File: src/rtl/mult_share_arbiter.sv
// ============================================================================
//  Module      : mult_share_arbiter (with eightbitmultiplier)
//  Description : Round-robin sharing of one combinational 8x8 unsigned array
//                multiplier among NUM_REQ valid/ready requesters. Results are
//                registered into a single-entry, id-tagged output buffer.
//  Revision    : 1.0 - initial release
// ============================================================================
`default_nettype none

// Combinational 8x8 unsigned array multiplier built from shifted partial
// products summed row by row.
module eightbitmultiplier (
  input  logic [7:0]  a,
  input  logic [7:0]  b,
  output logic [15:0] p
);

  logic [15:0] w_pp [8];
  logic [15:0] w_acc;

  // One partial-product row per multiplier bit: a shifted left by the row index
  for (genvar i = 0; i < 8; i++) begin : g_pp_row
    assign w_pp[i] = b[i] ? ({8'd0, a} << i) : 16'd0;
  end

  // Sum the partial-product rows; the 16-bit sum cannot overflow (255*255 = 65025)
  always_comb begin
    w_acc = 16'd0;
    for (int i = 0; i < 8; i++) begin
      w_acc = w_acc + w_pp[i];
    end
  end

  assign p = w_acc;

endmodule

module mult_share_arbiter #(
  parameter int NUM_REQ = 4,
  parameter int ID_W    = 2
) (
  input  logic                 clk,
  input  logic                 rst,
  input  logic [NUM_REQ-1:0]   req_valid,
  input  logic [8*NUM_REQ-1:0] req_x,
  input  logic [8*NUM_REQ-1:0] req_y,
  output logic [NUM_REQ-1:0]   req_ready,
  output logic                 resp_valid,
  output logic [15:0]          resp_p,
  output logic [ID_W-1:0]      resp_id,
  input  logic                 resp_ready,
  output logic [15:0]          ops_done
);

  // --------------------------------------------------------------------------
  // Registered state
  // --------------------------------------------------------------------------
  logic [ID_W-1:0] r_rr_ptr;
  logic            r_resp_valid;
  logic [15:0]     r_resp_p;
  logic [ID_W-1:0] r_resp_id;
  logic [15:0]     r_ops_done;

  // --------------------------------------------------------------------------
  // Combinational signals
  // --------------------------------------------------------------------------
  logic [7:0]         w_x_arr [NUM_REQ];
  logic [7:0]         w_y_arr [NUM_REQ];
  logic [ID_W-1:0]    w_grant;
  logic [ID_W-1:0]    w_idx;
  logic               w_found;
  int                 w_sum;
  logic               w_can_accept;
  logic               w_drain;
  logic [NUM_REQ-1:0] w_ready;
  logic               w_transfer;
  logic [ID_W-1:0]    w_next_ptr;
  logic [7:0]         w_mul_x;
  logic [7:0]         w_mul_y;
  logic [15:0]        w_product;

  // Split the flat operand buses into per-requester bytes
  for (genvar i = 0; i < NUM_REQ; i++) begin : g_operand_split
    assign w_x_arr[i] = req_x[8*i +: 8];
    assign w_y_arr[i] = req_y[8*i +: 8];
  end

  // The buffer can take a new result when empty or when it drains this cycle
  assign w_can_accept = !r_resp_valid || resp_ready;
  assign w_drain      = r_resp_valid && resp_ready;

  // Round-robin search: first valid requester at or above r_rr_ptr, with wrap
  always_comb begin
    w_grant = '0;
    w_found = 1'b0;
    w_idx   = '0;
    w_sum   = 0;
    for (int k = 0; k < NUM_REQ; k++) begin
      w_sum = int'(r_rr_ptr) + k;
      if (w_sum >= NUM_REQ) begin
        w_sum = w_sum - NUM_REQ;
      end
      w_idx = ID_W'(w_sum);
      if (!w_found && req_valid[w_idx]) begin
        w_found = 1'b1;
        w_grant = w_idx;
      end
    end
  end

  // One-hot grant, gated by buffer space and held off entirely during reset.
  // It depends only on req_valid and buffer state, never on the operands.
  always_comb begin
    w_ready = '0;
    if (!rst && w_can_accept && w_found) begin
      w_ready = NUM_REQ'(1) << w_grant;
    end
  end

  assign req_ready  = w_ready;
  assign w_transfer = |(req_valid & w_ready);

  // Pointer advances to the requester just past the winner
  assign w_next_ptr = (w_grant == ID_W'(NUM_REQ - 1)) ? '0 : (w_grant + 1'b1);

  // Steer the winner's operands into the single shared multiplier
  assign w_mul_x = w_x_arr[w_grant];
  assign w_mul_y = w_y_arr[w_grant];

  eightbitmultiplier u_mult (
    .a (w_mul_x),
    .b (w_mul_y),
    .p (w_product)
  );

  // Output buffer and round-robin pointer; a new transfer reloads the buffer
  // even while it drains, giving one result per cycle
  always_ff @(posedge clk) begin
    if (rst) begin
      r_resp_valid <= 1'b0;
      r_resp_p     <= 16'd0;
      r_resp_id    <= '0;
      r_rr_ptr     <= '0;
    end else if (w_transfer) begin
      r_resp_valid <= 1'b1;
      r_resp_p     <= w_product;
      r_resp_id    <= w_grant;
      r_rr_ptr     <= w_next_ptr;
    end else if (w_drain) begin
      r_resp_valid <= 1'b0;
    end
  end

  // Completed-response counter; wraps naturally at 16 bits
  always_ff @(posedge clk) begin
    if (rst) begin
      r_ops_done <= 16'd0;
    end else if (w_drain) begin
      r_ops_done <= r_ops_done + 16'd1;
    end
  end

  assign resp_valid = r_resp_valid;
  assign resp_p     = r_resp_p;
  assign resp_id    = r_resp_id;
  assign ops_done   = r_ops_done;

endmodule

`default_nettype wire

File: config.mk
export PLATFORM = ihp-sg13g2
export DESIGN_NAME = mult_share_arbiter
export DESIGN_NICKNAME = d
export VERILOG_FILES = /design/src/rtl/mult_share_arbiter.sv
export SDC_FILE = /design/constraint.sdc
export NUM_CORES = 1
export LEC_CHECK = 0
export BUFFER_PORTS_ARGS = -buffer_cell sg13g2_buf_4
export CORE_UTILIZATION = 64
export CTS_BUF_LIST = sg13g2_buf_4 sg13g2_buf_8 sg13g2_buf_16
export DETAILED_ROUTE_END_ITERATION = 10
export GPL_TIMING_DRIVEN = 0
export PLACE_DENSITY = 0.89
export SLEW_MARGIN = 20
export SYNTH_ARGS = -nofsm -noshare
export SYNTH_HDL_FRONTEND = slang
export SYNTH_SLANG_ARGS = --single-unit
File: constraint.sdc
create_clock -name clk -period 4.85 [get_ports clk]
set_input_delay 0.2425 -clock clk [delete_from_list [all_inputs] [get_ports clk]]
set_output_delay 0.2425 -clock clk [all_outputs]
set_load 0.01 [all_outputs]
**After elaboration in Yosys (flattened, before gate mapping)**

Index checks and enable logic that the tools add are counted.

- Output and inout port bits: 39
- Bits of input ports: 71
- Register bits after elaboration: 37
- Logic and storage cells: 86

- Bitwise gates (word level): 2
- Multiplexer cells: 38
- Equal/unequal tests: 1
- Magnitude comparators: 9
- Shift-type cells: 1
- Add/subtract/negate cells: 16
- Reductions and logical operators: 14

Operator list:

| cell | number |
|---|---|
| 16-bit adder | 4 |
| 8-bit two-way mux | 5 |
| 8-bit binary-select mux with 2-bit select | 2 |
| 2-bit two-way mux | 9 |
| 16-bit by 1-bit adder with 16-bit output (second input constant) | 1 |
| 16-bit by 13-bit adder with 16-bit output | 1 |
| 16-bit by 14-bit adder with 16-bit output | 1 |
| 16-bit by 15-bit adder with 16-bit output | 1 |
| 15-bit two-way mux | 1 |
| 14-bit two-way mux | 1 |
| 13-bit two-way mux | 1 |
| 3-bit greater-or-equal comparator (second input constant) | 4 |
| 2-bit by 3-bit less-than comparator with 1-bit output (second input constant) | 4 |
| 12-bit two-way mux | 1 |
| 11-bit two-way mux | 1 |
| 1-bit two-way mux | 10 |
| 10-bit two-way mux | 1 |
| 9-bit two-way mux | 1 |
| 1-bit binary-select mux with 2-bit select | 4 |
| 2-bit by 1-bit subtractor with 2-bit output (second input constant) | 4 |
| 2-bit by 2-bit adder with 3-bit output (second input constant) | 2 |
| 1-bit logical AND | 6 |
| 1-bit zero test | 5 |
| 4-bit bitwise AND | 1 |
| other kinds (10) | 10 |

**Logic depth before layout (Yosys ltp)**

Gate-level depths: netlist of the first run.

- Depth in word-level cells: 26
- Mapped depth: 23
- Depth with buffers taken out: 16

**By module**

From an unflattened synthesis of the first run, not the netlist that was laid out.

- Cell total of the unflattened synthesis: 705
- Area total of the unflattened synthesis: 8993.1 sq um

By module, submodules not included:

| module | seq. area each (sq um) | cells an instance | times used | area each (sq um) |
|---|---|---|---|---|
| eightbitmultiplier | 0.0 | 490 | 1 | 5014.2 |
| mult_share_arbiter | 1812.6 | 215 | 1 | 3978.9 |

**Worst setup path before layout of the first run**

No wires, ideal clock.

- Path kind: input-to-reg
- Start: input port req_valid[2]
- End: register r_resp_p[14] (netlist: resp_p[14])
- Required time: 4715 ps
- Stages on the path: 19
- Library setup time: 135 ps
- Data arrival time: 2967 ps
- Setup slack: 1748 ps
- Cells stage by stage: nor2b_2 -> a221oi_1 -> buf_4 -> nand2b_2 -> buf_16 -> mux4_1 -> a221oi_1 -> or3_1 -> buf_1 -> a21o_2 -> nand4_1 -> and3_1 -> a221oi_1 -> xnor2_1 -> a221oi_1 -> or4_1 -> o21ai_1 -> a21oi_1 -> nor4_2

- Word-level cells in the longest chain between the ends: 24

Ends and longest elaborated chain:

| element | RTL line | RTL |
|---|---|---|
| start, declared | 44 | `input logic [NUM_REQ-1:0] req_valid,` |
| 1-bit binary-select mux with 2-bit select | 104 | `if (!w_found && req_valid[w_idx]) begin` |
| 1-bit two-way mux (not written as such) | 104 |  |
| 1-bit two-way mux | 104 |  |
| 1-bit zero test | 104 |  |
| 1-bit logical AND | 104 |  |
| 1-bit two-way mux | 104 |  |
| 1-bit zero test | 104 |  |
| 1-bit logical AND | 104 |  |
| [4 not listed] | - |  |
| 2-bit NOT with 3-bit output (not written as such) | 127, 128 |  |
| 8-bit binary-select mux with 2-bit select, on equally long branches | 127, 128 |  |
| 8-bit two-way mux, on equally long branches (2 in series) | 127, 128 |  |
| 8-bit two-way mux or 9-bit two-way mux (tied branches) | 23 | `assign w_pp[i] = b[i] ? ({8'd0, a} << i) : 16'd0;` |
| 16-bit adder (4 in series) | 30 | `w_acc = w_acc + w_pp[i];` |
| 16-bit by 13-bit adder with 16-bit output | 30 |  |
| 16-bit by 14-bit adder with 16-bit output | 30 |  |
| 16-bit by 15-bit adder with 16-bit output | 30 |  |
| end signal, assigned | 146 | `r_resp_p <= w_product;` |
| end, declared | 60 | `logic [15:0] r_resp_p;` |

Parallel ways exist; a longest one is shown, timed or not. The select of a mux whose other input is x is not followed.
A chain may end at the register's enable or synchronous reset.

**Worst setup path in the final report of the first run**

- Start: register r_rr_ptr[1]
- End: register r_resp_p[12] (netlist: resp_p[12])

- Word-level cells in the longest chain between the ends: 26

Ends and longest elaborated chain:

| element | RTL line | RTL |
|---|---|---|
| start, declared | 58 | `logic [ID_W-1:0] r_rr_ptr;` |
| start signal, assigned | 148 | `r_rr_ptr <= w_next_ptr;` |
| parallel branches: the longest is 26 deep, another holds 2-bit by 1-bit adder with 3-bit output | - |  |

Parallel ways; which one is timed is not known. The select of a mux whose other input is x is not followed.

==> results.cfg, run 1 <==
[die]
die_height_um = 157.9
core_area_um2 = 14810
initial_core_util_pct = 65.33
die_x_um = 157.9
dieArea_um2 = 24940
num_io_pins = 110
num_rows = 32
tap-cell-count = 0

[cells_and_area]
seq_area_um2 = 1813
layoutNonFillerInstCount = 928
multi_input_area_um2 = 7004
final_util_pct = 80.59
nets = 998
layout_common_cells = buf_4 (130), nand2_1 (85), xnor2_1 (69)
area_growth_pct = 23.35
num_antenna_cells = 0
fillCellCount = 635
drive_gt1_share_pct = 17.56
final_common_cell = buf_4

[global_routing]
grt.total_usage_pct = 13.40
antenna_found_initial = 0
grt_pass1_vias = 5717
grt_overflow = 0
grt_max_degree = 9
grt_pass1_wl_um = 38360

[sta]
fin_crit_sh_pct = 90.36
hold_viol_final = 0
fin_skew_ns = 0.01327
finalSetupTns_ns = 0
holdWs_ns = 0.2686
rsz0062_at_grt = no
min_period_ns = 4.383
setup_viol = 0
drv_slew = 0
fmaxAchievable_ghz = 0.2282
slew_headroom_pct = 78.43
worst_pin_slew_ns = 0.5409
drv_fanout = 0

[clocking]
ctsHoldBuffers = 0
clock_path_buffers = 2
cts_tree = built
cts_max_level = 3
postCtsSetupBuffers = 0
ctsRootBufferMaster = buf_4
cts_made_buffers = 9
clock_sinks = 37
clock_latency_ns = 0.24
cts_resized = 0
cts.clk_slew.worst_paths_ns = 0.05

[place]
port_buffers = 109
dp_cells = 916
dp_hpwl_um = 20600
place_congestion = 0.6246

[setup_path]
reg2reg_slack_ns = 0.47
end_kind = flip-flop
critPathSlowestCell = a221oi_1
cp.arrival_ns = 4.48
cp_num_buf_inv = 8
critPathTopFamily = compound AO/OA/AOI/OAI gates
cp.required_ns = 4.95
crit_type = reg2reg
critPathMaxFanout = 8
critical_path.max_stage_delay_ns = 0.34
cp-start-kind = flip-flop
cp_common_cell = a21oi_1
cp_cell_sequence = buf_8 > nand2_2 > a221oi_1 > buf_4 > nand2b_2 > buf_16 > buf_1 > mux4_1 > buf_8 > buf_1 > buf_4 > buf_1 > a22oi_1 > a21oi_1 > nand3_1 > a21oi_1 > o21ai_1 > a21oi_1 > a21oi_1 > nor4_1 > nor4_2 > a221oi_1 > or3_1 > nand3_1

[drt]
drc = 0
dr_total_vias = 6013
drtIter0Drc = 566
drt-pass1-iter-count = 5
wl_per_cell_um = 26.34
postRouteWirelength_um = 24450
avgViaCountPerCell = 6.480
ant_nets = 0

[logic_synthesis]
yosysSeqAreaShare_pct = 18.74
synth_flop_cell = dfrbpq_1
ys.warnings.count = 1
ys_types = 40
postSynthAreaPerCell_um2 = 13.18
ys_seq_elements = 37
syn_area_um2 = 9673
yosys-top-cells-area = dfrbpq_1 (19%), xnor2_1 (10%), mux4_1 (9.1%)
syn-instance-count = 734
post-synth-top-area-fraction_pct = 18.74
yosys.area.top_type = dfrbpq_1

[status]
status = complete, no violations

[power_and_ir_drop]
ir_drop_uv = 8160
finalPower_mw = 2.529
p_leak_nw = 264.1
power_density_nw_per_um2 = 212.0

[worst_hold_path]
worst_hold_path_type = in2reg

[job]
cap_violations = 0
## cells in the mapped netlist (3+ instances only)
cell type and instances:
nand3_1 23, xor2_1 26, or2_1 4, a21oi_1 46, buf_8 5, buf_1 24
nor4_1 4, nor4_2 3, nor2_1 64, mux2_1 13, o21ai_1 58, xnor2_1 69
inv_1 37, a21o_1 17, and3_1 9, nor3_1 18, a22oi_1 17, nand2b_1 8
buf_2 15, or3_1 13, mux4_1 23, dfrbpq_1 37, nor2b_1 10, nand2_1 85
nand3b_1 27, a221oi_1 20, and2_1 19, buf_4 12, nand4_1 14
## cells by family after synthesis
| logic type | share of synthesized area, % |
|---|---|
| other cells | 0.07504 |
| compound gates | 17.35 |
| mux | 11.50 |
| flops | 18.74 |
| buf+inv | 8.779 |
| xor+xnor | 14.26 |
| simple gates | 29.30 |
## report_power, final
part / internal, mW / switching [mW]
Sequential: 0.497 / 0.0170
Combinational: 0.809 / 1.05
Clock: 0.0702 / 0.0873
## worst register-to-register path, stage delays in order, from the launching register on
cell      delay (ns)
dfrbpq_1        0.20
buf_8           0.08
nand2_2         0.05
a221oi_1        0.15
buf_4           0.16
nand2b_2        0.13
buf_16          0.09
buf_1           0.30
mux4_1          0.32
buf_8           0.10
buf_1           0.17
buf_4           0.15
buf_1           0.17
a22oi_1         0.13
a21oi_1         0.16
nand3_1         0.16
a21oi_1         0.13
o21ai_1         0.09
a21oi_1         0.33
a21oi_1         0.20
nor4_1          0.28
nor4_2          0.11
a221oi_1        0.34
or3_1           0.18
nand3_1         0.08
## path summary, 6_finish.rpt
| path | start | end | depth (start not counted) |
|---|---|---|---|
| worst max-delay path | r_rr_ptr[1]$_SDFFE_PP0P_ | resp_p[12]$_SDFFE_PP0P_ | 24 |
| worst max register to register | r_rr_ptr[1]$_SDFFE_PP0P_ | resp_p[12]$_SDFFE_PP0P_ | 24 |
| worst min-delay path | resp_ready | resp_valid$_SDFFE_PP0P_ | 4 |
| worst min register to register | resp_p[7]$_SDFFE_PP0P_ | resp_p[7]$_SDFFE_PP0P_ | 2 |
## routing by layer
| layer | vias to the layer above | GRT usage [%] | wire (um) |
|---|---|---|---|
| Metal3 | 292 | 19.72 | 10380 |
| Metal5 | - | 0 | 39 |
| Metal1 | 2980 | - | - |
| Metal2 | 2736 | 34.69 | 12210 |
| Metal4 | 5 | 0.9932 | 1811 |
## registers in the layout, summed over array words and instances (netlist names)
signal and cells:
resp_p 16, resp_valid 1, r_rr_ptr 2, resp_id 2
ops_done 16
## per-stage QoR
stage	setup WS (ns)	instance area, um2
5_1_grt	0.2158	11930
2_1_floorplan	1.748	9934
4_1_cts	0.5749	11930
3_3_place_gp	1.342	11520
3_5_place_dp	0.4982	11780
6_report	0.4674	11930
## cell type report
| type | count | share of cell area [%] |
|---|---|---|
| tie | 37 | 2.251 |
| multi-input combinational | 602 | 58.70 |
| sequential | 37 | 15.19 |
| buffer | 57 | 5.429 |
| timing repair buffer | 146 | 15.51 |
| clock inverter | 3 | 0.1369 |
| clock buffer | 9 | 1.095 |
| inverter | 37 | 1.688 |
(Power assumes the default switching activity.)
==> run 2, diff against run 1 <==
CORE_UTILIZATION = 54   (was 64)
PLACE_DENSITY = 0.8   (was 0.89)
clock period = 3.8 ns   (was 4.85 ns; I/O delays follow)
==> results.cfg, run 2 (same netlist as run 1, synthesis figures left out) <==
[cells_and_area]
final_common_cell = buf_4
num_antenna_cells = 0
nets = 1044
layout_common_cells = buf_4 (136), nand2_1 (85), buf_1 (79)
final_area_um2 = 12460
drive_gt1_share_pct = 20.64
layoutNonFillerInstCount = 974
area_growth_pct = 28.81

[sta]
drv_slew = 0
setup_viol = 0
fin_crit_sh_pct = 97.43
finalSetupTns_ns = 0
holdWs_ns = 0.2022
drv_fanout = 0
worst_pin_slew_ns = 0.4600
slew_headroom_pct = 81.66
fmaxAchievable_ghz = 0.2701
hold_viol_final = 0
fin_skew_ns = 0.005481
min_period_ns = 3.702

[place]
post_dp_cell_area_um2 = 11780
place_congestion = 0.6020
dp_cells = 916
port_buffers = 109
dp_hpwl_um = 20330

[die]
dieArea_um2 = 28510
num_io_pins = 110
die_x_um = 168.8
tap-cell-count = 0
die_height_um = 168.8
num_rows = 35
initial_core_util_pct = 54.79
core_area_um2 = 17650

[power_and_ir_drop]
p_int_mw = 1.929
pwr-share-clk_pct = 5.5
power_density_nw_per_um2 = 280.9
power.share.switching_pct = 44.87
seq_power_share_pct = 18.7
ir_drop_uv = 13310
pwr-share-comb_pct = 75.8
p_sw_mw = 1.571
p_leak_nw = 410.2

[job]
cap_violations = 0

[clocking]
cts.clk_slew.worst_paths_ns = 0.04
cts_max_level = 3
ctsHoldBuffers = 0
clock_latency_ns = 0.23
ctsRootBufferMaster = buf_4
clock_sinks = 37
cts_tree = built
clock_path_buffers = 2
cts_made_buffers = 9

[worst_hold_path]
worst_hold_path_type = in2reg

[global_routing]
grt_pass1_wl_um = 38300
grt_pass1_vias = 5951
antenna_found_initial = 0
grt_overflow = 0
grt_max_degree = 9
grt.total_usage_pct = 11.69

[drt]
metal2_length_um = 12440
top_layer = Metal5
drt-pass1-iter-count = 5
drc = 0
metal3WireLength_um = 10820
ant_nets = 0
avgViaCountPerCell = 6.436
dr_total_vias = 6269
drtIter0Drc = 487
wl_per_cell_um = 25.96
routed-wl-metal4_um = 2003
postRouteWirelength_um = 25280

[setup_path]
critPathSlowestCell = a221oi_1
critical_path.max_stage_delay_ns = 0.23
critPathMaxFanout = 8
cp.required_ns = 3.91
end_kind = flip-flop
cp-start-kind = flip-flop
crit_type = reg2reg
cp_common_cell = buf_4
cp.arrival_ns = 3.82

[status]
status = complete, no violations
## run 2: cell count changes in the layout (fill, tap and decap cells not counted), moves of 3 or more
cell / change
a21oi_1: -7
buf_1: +18
buf_4: +6
a21oi_2: +7
buf_8: +3
buf_2: +19
## run 2: critical path, delay by kind of cell, from the launching register on
kind / cells / cell delay (ns)
flip-flops: 1 / 0.20
AND/OR/NAND/NOR: 6 / 0.78
buffers and inverters: 9 / 1.05
XOR/XNOR: 1 / 0.19
multiplexers: 1 / 0.21
AO/OA/AOI/OAI: 8 / 1.15
## run 2: what timing repair did
| action | CTS | global route |
|---|---|---|
| gates resized for setup | 7 | 28 |
| endpoints found under the setup margin | 8 | 8 |
| setup buffers | 13 | 34 |
| pin swaps | 10 | 28 |
## run 2: cell type report
type,count,area [um2]
clock buffers,9,130.6
plain buffers,56,640.5
inverters,37,201.4
clock inverters,3,16.33
multi-input cells,602,7071
repair buffers,193,2319
flip-flops and latches,37,1813
fillers,870,5195
tie cells,37,268.5
## run 2: per-layer routing
layer   GRT usage [%]  vias up
Metal5              0        -
Metal4         0.3365        3
Metal1              -     3076
Metal2          29.83     2853
Metal3          17.97      337
## run 2: path summary, 6_finish.rpt
kind	start	end	slack [ns]	depth (start not counted)
worst max-delay path	r_rr_ptr[1]$_SDFFE_PP0P_	resp_p[13]$_SDFFE_PP0P_	0.1	25
worst max register to register	r_rr_ptr[1]$_SDFFE_PP0P_	resp_p[13]$_SDFFE_PP0P_	0.1	25
worst min-delay path	resp_ready	ops_done[0]$_SDFFE_PP0P_	0.20	4
worst min register to register	resp_p[10]$_SDFFE_PP0P_	resp_p[10]$_SDFFE_PP0P_	0.30	2
## run 2: power by group through the flow
stage,Sequential (mW),Clock [mW],Combinational [mW]
2_1_floorplan,0.671,0,1.80
3_3_place_gp,0.663,0,2.19
6_report,0.656,0.192,2.65
3_5_place_dp,0.664,0,2.30
4_1_cts,0.657,0.199,2.39
5_1_grt,0.660,0.218,2.89
## run 2: metrics by stage
stage	total power, mW	setup slack [ns]	util [%]
floorplan	2.473	0.7281	-
global placement	2.852	0.3019	65.23
detailed placement	2.959	-0.5501	66.75
CTS	3.250	0.03689	68.46
global route	3.772	-0.1047	70.58
finish	3.500	0.09775	70.58
==> run 3, diff against run 2 <==
--- a/config.mk
+++ b/config.mk
@@ -8,7 +8,6 @@
 export BUFFER_PORTS_ARGS = -buffer_cell sg13g2_buf_4
-export CORE_UTILIZATION = 54
-export CTS_BUF_LIST = sg13g2_buf_4 sg13g2_buf_8 sg13g2_buf_16
+export CORE_UTILIZATION = 60
 export DETAILED_ROUTE_END_ITERATION = 10
 export GPL_TIMING_DRIVEN = 0
-export PLACE_DENSITY = 0.8
+export PLACE_DENSITY = 0.84
 export SLEW_MARGIN = 20
==> constraint.sdc (replaced) <==
create_clock -name clk -period 3.56 [get_ports clk]
set_input_delay 0.534 -clock clk [delete_from_list [all_inputs] [get_ports clk]]
set_output_delay 0.534 -clock clk [all_outputs]
set_load 0.01 [all_outputs]
==> results.cfg, run 3 (same netlist as run 1, synthesis figures left out) <==
[die]
die_x_um = 162.0
num_io_pins = 110
die_height_um = 162.0
tap-cell-count = 0
num_rows = 33
initial_core_util_pct = 61.42
core_area_um2 = 15750
dieArea_um2 = 26230

[sta]
drv_slew = 0
fin_crit_sh_pct = 102.0
rsz0062_at_grt = yes
worst_pin_slew_ns = 0.6069
fin_skew_ns = 0.004904
finalSetupTns_ns = -0.2020
setup_viol = 5
drv_fanout = 0
hold_viol_final = 0
fmaxAchievable_ghz = 0.2754
layout_setup_ws_ns = -0.07066
slew_headroom_pct = 75.80
min_period_ns = 3.631

[global_routing]
grt_max_degree = 9
grt.total_usage_pct = 12.69
grt_pass1_vias = 5907
grt_overflow = 0
grt_pass1_wl_um = 38460
antenna_found_initial = 0

[setup_path]
end_kind = flip-flop
cp-start-kind = primary input
cp_common_cell = buf_2
critical_path.max_stage_delay_ns = 0.25
critPathSlowestCell = mux4_1
crit_type = in2reg
cp.required_ns = 3.67
critPathMaxFanout = 8
cp.arrival_ns = 3.74

[cells_and_area]
final_common_cell = buf_4
layout_common_cells = buf_4 (136), buf_1 (115), nand2_1 (78)
fillCellCount = 593
final_util_pct = 83.33
drive_gt1_share_pct = 22.28
final_area_um2 = 13120
num_antenna_cells = 0
nets = 1089
area_growth_pct = 35.66

[clocking]
ctsRootBufferMaster = buf_4
clock_sinks = 37
clock_path_buffers = 2
cts.clk_slew.worst_paths_ns = 0.04
ctsHoldBuffers = 0
cts_made_buffers = 9
clock_latency_ns = 0.23
cts_max_level = 3
cts_tree = built

[drt]
avgViaCountPerCell = 6.386
dr_total_vias = 6507
drt-pass1-iter-count = 5
drtIter0Drc = 591
wl_per_cell_um = 25.80
ant_nets = 0
drc = 0
postRouteWirelength_um = 26290

[power_and_ir_drop]
p_leak_nw = 278.0
power_density_nw_per_um2 = 302.1
ir_drop_uv = 12190
finalPower_mw = 3.964

[status]
status = finished, violations left
violations = negative setup slack

[worst_hold_path]
worst_hold_path_type = reg2reg

[place]
place_congestion = 0.6058
post_dp_cell_area_um2 = 11780
port_buffers = 109
dp_hpwl_um = 19850

[job]
cap_violations = 0
## run 3: cell count changes in the layout (fill, tap and decap cells not counted), moves of 3 or more
cell,delta
a21oi_2,+4
buf_2,-3
buf_16,+3
buf_1,+36
nand2_2,+7
nand2_1,-7
buf_8,+9
nor2_2,+3
a21oi_1,-4
nor2_1,-3
## run 3: stage by stage
| step | hold slack, ns | worst slack [ns] | instances |
|---|---|---|---|
| final | 0.3019 | -0.07066 | 1019 |
| after global routing | 0.3211 | -0.2493 | 1019 |
| after CTS | 0.3048 | 0.001346 | 966 |
| after detailed placement | 0.2904 | -1.140 | 916 |
| after global placement | 0.2884 | -0.2650 | 879 |
| after floorplan | 0.2929 | 0.1662 | 770 |
## run 3: cell type report
class / instances / area, um2 / area share [%]
tie cells: 37 / 268.5 / 2.046
clock buffers: 9 / 130.6 / 0.9956
repair buffers: 240 / 2863 / 21.82
flip-flops and latches: 37 / 1813 / 13.81
clock inverters: 3 / 16.33 / 0.1244
inverters: 37 / 201.4 / 1.535
plain buffers: 54 / 678.6 / 5.171
multi-input cells: 602 / 7151 / 54.49
## run 3: repair_timing
action,in CTS,in global routing
endpoints found under the setup margin,10,8
pin swaps,25,71
setup buffers,38,60
resized for setup,38,51
## run 3: final timing paths
kind | from | endpoint | slack, ns | cells past startpoint
worst max-delay path | req_valid[2] | resp_p[11]$_SDFFE_PP0P_ | -0.07 | 30
worst max register to register | r_rr_ptr[0]$_SDFFE_PP0P_ | resp_p[11]$_SDFFE_PP0P_ | 0 | 29
worst min-delay path | resp_p[7]$_SDFFE_PP0P_ | resp_p[7]$_SDFFE_PP0P_ | 0.30 | 2
worst min register to register | resp_p[7]$_SDFFE_PP0P_ | resp_p[7]$_SDFFE_PP0P_ | 0.30 | 2
## run 3: critical path, delay by kind of cell
kind,cells,cell delay (ns)
xor+xnor,2,0.22
mux,1,0.25
buf+inv,14,1.39
simple gates,4,0.28
compound gates,9,1.03
## run 3: report_power, final
part | internal [mW] | switching, mW | total (mW)
Clock | 0.0954 | 0.109 | 0.204
Combinational | 1.43 | 1.63 | 3.06
Sequential | 0.677 | 0.0239 | 0.701
Total | 2.20 | 1.76 | 3.96
## run 3: per-layer routing
metal	GRT usage, %	routed length (um)
Metal3	19.01	11080
Metal4	0.6576	2440
Metal2	32.77	12760
Metal5	0	15
